### src/rtl/programmable_clock_divider.sv
`default_nettype none
// +----------------------------------------------------------------------------+
// | programmable_clock_divider                                                 |
// | Runtime-loadable divider: registered divided clock plus period-start tick. |
// | Revision: 1.0                                                              |
// +----------------------------------------------------------------------------+
module programmable_clock_divider #(
    parameter int WIDTH       = 8,
    parameter int DEFAULT_DIV = 50
) (
    input  logic             Input_Clk,
    input  logic             Reset,
    input  logic             Enable,
    input  logic [WIDTH-1:0] Divisor,
    input  logic             Load,
    output logic             Output_Clk,
    output logic             Tick,
    output logic             Update_Pending,
    output logic [WIDTH-1:0] Count
);

    localparam logic [WIDTH-1:0] C_DEFAULT_DIV = WIDTH'(DEFAULT_DIV);
    localparam logic [WIDTH-1:0] C_MIN_DIV     = WIDTH'(2);

    logic [WIDTH-1:0] r_div;
    logic [WIDTH-1:0] r_pend;
    logic             r_pending;
    logic [WIDTH-1:0] r_count;
    logic             r_out_clk;
    logic             r_tick;

    logic             w_wrap;
    logic [WIDTH-1:0] w_clamped;
    logic [WIDTH-1:0] w_div_next;
    logic [WIDTH-1:0] w_count_next;

    // ">=" rather than "==" so a count stranded above a shrunken divisor still wraps
    assign w_wrap       = (r_count >= (r_div - 1'b1));
    assign w_clamped    = (Divisor < C_MIN_DIV) ? C_MIN_DIV : Divisor;
    assign w_div_next   = (w_wrap && r_pending) ? r_pend : r_div;
    assign w_count_next = w_wrap ? '0 : (r_count + 1'b1);

    always_ff @(posedge Input_Clk) begin
        if (Reset) begin
            r_div     <= C_DEFAULT_DIV;
            r_pend    <= C_DEFAULT_DIV;
            r_pending <= 1'b0;
            r_count   <= C_DEFAULT_DIV - 1'b1;
            r_out_clk <= 1'b0;
            r_tick    <= 1'b0;
        end else begin
            if (Enable) begin
                r_count   <= w_count_next;
                r_div     <= w_div_next;
                r_tick    <= w_wrap;
                r_out_clk <= (w_count_next < (w_div_next >> 1));
            end else begin
                r_tick    <= 1'b0;
            end

            // A load on a wrap edge survives the wrap and applies one period later
            if (Load) begin
                r_pend    <= w_clamped;
                r_pending <= 1'b1;
            end else if (Enable && w_wrap) begin
                r_pending <= 1'b0;
            end
        end
    end

    assign Output_Clk     = r_out_clk;
    assign Tick           = r_tick;
    assign Update_Pending = r_pending;
    assign Count          = r_count;

endmodule
`default_nettype wire

### config.mk
export PLATFORM = ihp-sg13g2
export DESIGN_NAME = programmable_clock_divider
export DESIGN_NICKNAME = d
export VERILOG_FILES = /design/src/rtl/programmable_clock_divider.sv
export SDC_FILE = /design/constraint.sdc
export NUM_CORES = 1
export LEC_CHECK = 0
export ABC_AREA = 1
export BUFFER_PORTS_ARGS = -buffer_cell sg13g2_buf_2
export CORE_MARGIN = 20
export CORE_UTILIZATION = 52
export DETAILED_ROUTE_END_ITERATION = 10
export PLACE_DENSITY = 0.84
export RECOVER_POWER = 100
export SYNTH_ARGS = -nofsm -noshare
export SYNTH_HDL_FRONTEND = slang
export SYNTH_SLANG_ARGS = --single-unit
export TNS_END_PERCENT = 100
### constraint.sdc
create_clock -name Input_Clk -period 1.59 [get_ports Input_Clk]
set_input_delay 0.318 -clock Input_Clk [delete_from_list [all_inputs] [get_ports Input_Clk]]
set_output_delay 0.318 -clock Input_Clk [all_outputs]
set_load 0.05 [all_outputs]
==> results.cfg <==
[power]
share_comb_of_total_power = 0.289
p_leak_nw = 111
switching_share = 0.271
internal-power_mw = 1.31
clockPowerShare = 0.154
share_seq_of_total_power = 0.557
p_switching_uw = 486
peakVddDrop_uv = 7030
power_density_mw_per_mm2 = 452

[detailed_routing]
drt_pass1_iterations = 4
via_density = 5.45
detail_route.iter0.violations = 104
routed_wirelength_um = 6590
final_antenna_net_count = 0
route.detailed.drc = 0
routed-via-count = 1798
drt-wirelength-per-cell_um = 20.0

[layout]
layout_commonest_cell = sg13g2_buf_1
design.final.nets = 341
flow.area_growth_from_synthesis_pct = 31.4
post_route_cells_drive_above_1_share = 0.233
final-instance-count-excl-fill = 330
multiInputGateArea_mm2 = 0.00158
layout.cells.most_common_list = 49 x sg13g2_buf_1, 31 x sg13g2_inv_1, 29 x sg13g2_o21ai_1
final_cell_area_mm2 = 0.00397
antenna_cells = 0
fillers = 287
sequential_cell_area_mm2 = 0.00133

[sta]
fmax_mhz = 540
timing.max_slew.rel_slack = 0.913
hold_viol_final = 0
finalWorstPathRequiredPeriod_ps = 1850
fin_skew_ps = 2.91
rsz_0062_raised_after_global_routing = true
setup_total_negative_slack_ps = -1450
fin_crit_sh = 1.17
report.final.setup_viol = 11
fin_ws_ps = -263
pin_slew_with_the_least_headroom_to_its_limit_ps = 218
fanout_violations = 0
slew_viol_final = 0

[die]
tap_cells = 0
die_height_um = 116
die_area_mm2 = 0.0135
die_width_um = 116
initial_core_util = 0.554
top_level_ports = 23
core-area_mm2 = 0.00545
floorplan.rows = 19

[place]
dp.final_hpwl_um = 4800
io_buffer_count = 22
placed_cells = 315
placedInstanceArea_mm2 = 0.00368
globalplace.congestion = 0.527

[grt]
pin_count_of_the_biggest_net_entering_global_routing = 9
grt_pass1_vias = 1726
grt_antenna_before_repair = 0
grt_pass1_wl_um = 10100
grt_usage = 0.0654
grt-ovfl-total = 0

[clock_tree]
h_tree_level_count = 2
clk_path_buf_depth = 2
cts-buffers-inserted = 5
clk_pin_slew_worst_paths_ps = 50
clock_sinks = 27
insertion_delay_of_the_later_clocked_pin_in_the_worst_skew_pair_ps = 200
tritoncts = built
cts_root_buf = sg13g2_buf_4

[worst_setup_path]
critical_path.endpoint_type = flip-flop
timing.rr.start = r_div[1]$_SDFFE_PP1P_
worst_setup_path_start_kind = flip-flop
cp_slowest_stage_delay_ps = 210
reg2regPathDepth = 21
crit_top_cell = sg13g2_nand2_2
worst-endpoint-arrival_ps = 1930
worst_path_max_delay_cell = sg13g2_dfrbpq_2
r2r_path_end = Output_Clk$_SDFFE_PP0P_
cell_breakdown_of_the_critical_path = nor2_2 > nand3_1 > buf_1 > nand2_2 > nand2_2 > a21oi_2 > nand2_2 > nand2_2 > nand2_2 > nand2_2 > nand3_1 > buf_2 > o21ai_1 > nor2_2 > nor2_2 > nand2_2 > nand2_2 > nand2_2 > nand2_2 > nand2_2 > a21oi_2
crit_fanout = 4
regToRegSetupSlack_ps = -260
classification_of_the_worst_setup_path = reg2reg
data_required_critical_path_ps = 1670

[yosys]
count_of_distinct_cell_types_in_the_synthesized_netlist = 23
synth_flop_cell = sg13g2_dfrbpq_1
avgSynthCellArea_um2 = 13.0
cell_taking_the_most_area_after_synthesis = sg13g2_dfrbpq_1
area_share_of_the_largest_cell_type_after_synthesis = 0.438
netlist_area_mm2 = 0.00302
sequential_to_total_area_share_from_yosys_stat = 0.438
ys_top_cells_by_area = sg13g2_dfrbpq_1 44%, sg13g2_a21oi_1 9.6%, sg13g2_nand2_1 9.4%, sg13g2_o21ai_1 8.7%, sg13g2_inv_1 5.9%
synthCells = 232
postSynthRegisterBits = 27
ys_warnings = 1

[min_path]
timing.hold.worst_path_depth = 2
min-delay-path-class = in2reg
min_from = Reset
hold-path-endpoint = Output_Clk$_SDFFE_PP0P_

[run_status]
violations_in_the_final_reports = setup timing
status = finished, violations left

[run]
max-cap-violations = 0
cell type report:
| type | instances | area share |
|---|---|---|
| clock buffers | 7 | 0.0219 |
| flip-flops and latches | 27 | 0.336 |
| repair buffers | 70 | 0.146 |
| inverters | 33 | 0.0466 |
| clock inverters | 1 | 0.00137 |
| tie cells | 27 | 0.0494 |
| multi-input cells | 165 | 0.399 |
metrics by stage:
step / setup WS [ps] / power [mW] / hold slack, ps / util
detailed placement: -157 / 1.43 / 290 / 0.676
finish: -263 / 1.79 / 286 / 0.729
floorplan: -63.3 / 1.29 / 267 / -
global route: -392 / 1.88 / 273 / 0.729
global placement: -118 / 1.42 / 287 / 0.676
CTS: -140 / 1.74 / 269 / 0.708
cells in the mapped netlist (2+ instances only):
library cell / count
sg13g2_nand3b_1: 2
sg13g2_nand2b_1: 2
sg13g2_nand2_2: 7
sg13g2_inv_1: 33
sg13g2_a21oi_1: 32
sg13g2_buf_1: 5
sg13g2_nor2_2: 5
sg13g2_nor2_1: 22
sg13g2_nor2b_1: 2
sg13g2_a22oi_1: 2
sg13g2_o21ai_1: 29
sg13g2_nand4_1: 7
sg13g2_nand2_1: 39
sg13g2_dfrbpq_1: 27
sg13g2_nand3_1: 7
sg13g2_xnor2_1: 2
sg13g2_nor3_1: 3
how the worst max path moves through the flow:
stage | start | endpoint | slack [ps] | depth (start not counted)
floorplan | r_div[1]$_SDFFE_PP1P_ | Output_Clk$_SDFFE_PP0P_ | -60 | 20
global placement | r_div[1]$_SDFFE_PP1P_ | Output_Clk$_SDFFE_PP0P_ | -120 | 19
detailed placement | r_div[1]$_SDFFE_PP1P_ | Output_Clk$_SDFFE_PP0P_ | -160 | 21
CTS | r_div[0]$_SDFFE_PP0P_ | Output_Clk$_SDFFE_PP0P_ | -140 | 19
global route | r_div[1]$_SDFFE_PP1P_ | Output_Clk$_SDFFE_PP0P_ | -390 | 21
finish | r_div[1]$_SDFFE_PP1P_ | Output_Clk$_SDFFE_PP0P_ | -260 | 21
repair_timing:
| action | CTS | global route |
|---|---|---|
| hold buffers | 0 | 0 |
| setup buffers | 7 | 8 |
| gates resized for setup | 7 | 30 |
| endpoints found under the setup margin | 7 | 15 |
| pin swaps | 13 | 18 |
logic make-up after synthesis:
kind of cell    count (synthesis)  synth area share
compound gates                 65             0.199
xor+xnor                        3            0.0144
buf+inv                        39            0.0763
flops                          27             0.438
other cells                     1           0.00240
simple gates                   97             0.269
critical path, delay by kind of cell, from the launching register on:
| family | cells | cell delay [ps] |
|---|---|---|
| and+or+nand+nor | 16 | 970 |
| AOI/OAI and AO/OA | 3 | 320 |
| buffers and inverters | 2 | 220 |
| DFF | 1 | 210 |
metal layers:
| layer | track usage | wire length, um | share of wire | vias to the layer above |
|---|---|---|---|---|
| Metal5 | 0 | 24 | 0.0036 | - |
| Metal4 | 0.00140 | 504 | 0.076 | 2 |
| Metal3 | 0.101 | 2580 | 0.39 | 81 |
| Metal2 | 0.168 | 3480 | 0.53 | 761 |
| Metal1 | - | - | - | 954 |
flip-flops by register name, summed over array words and instances, names as in the netlist:
signal / cells
Count: 8
Output_Clk: 1
Tick: 1
Update_Pending: 1
r_div: 8
r_pend: 8
power groups by stage:
stage,Combinational (mW),Clock [mW],Sequential [mW]
after floorplan,0.238,0,1.05
after global placement,0.411,0,1.01
after detailed placement,0.422,0,1.01
after CTS,0.449,0.290,0.997
after global routing,0.570,0.307,1.00
final,0.518,0.275,0.998
Note: power is estimated with default switching activity, not from simulation.
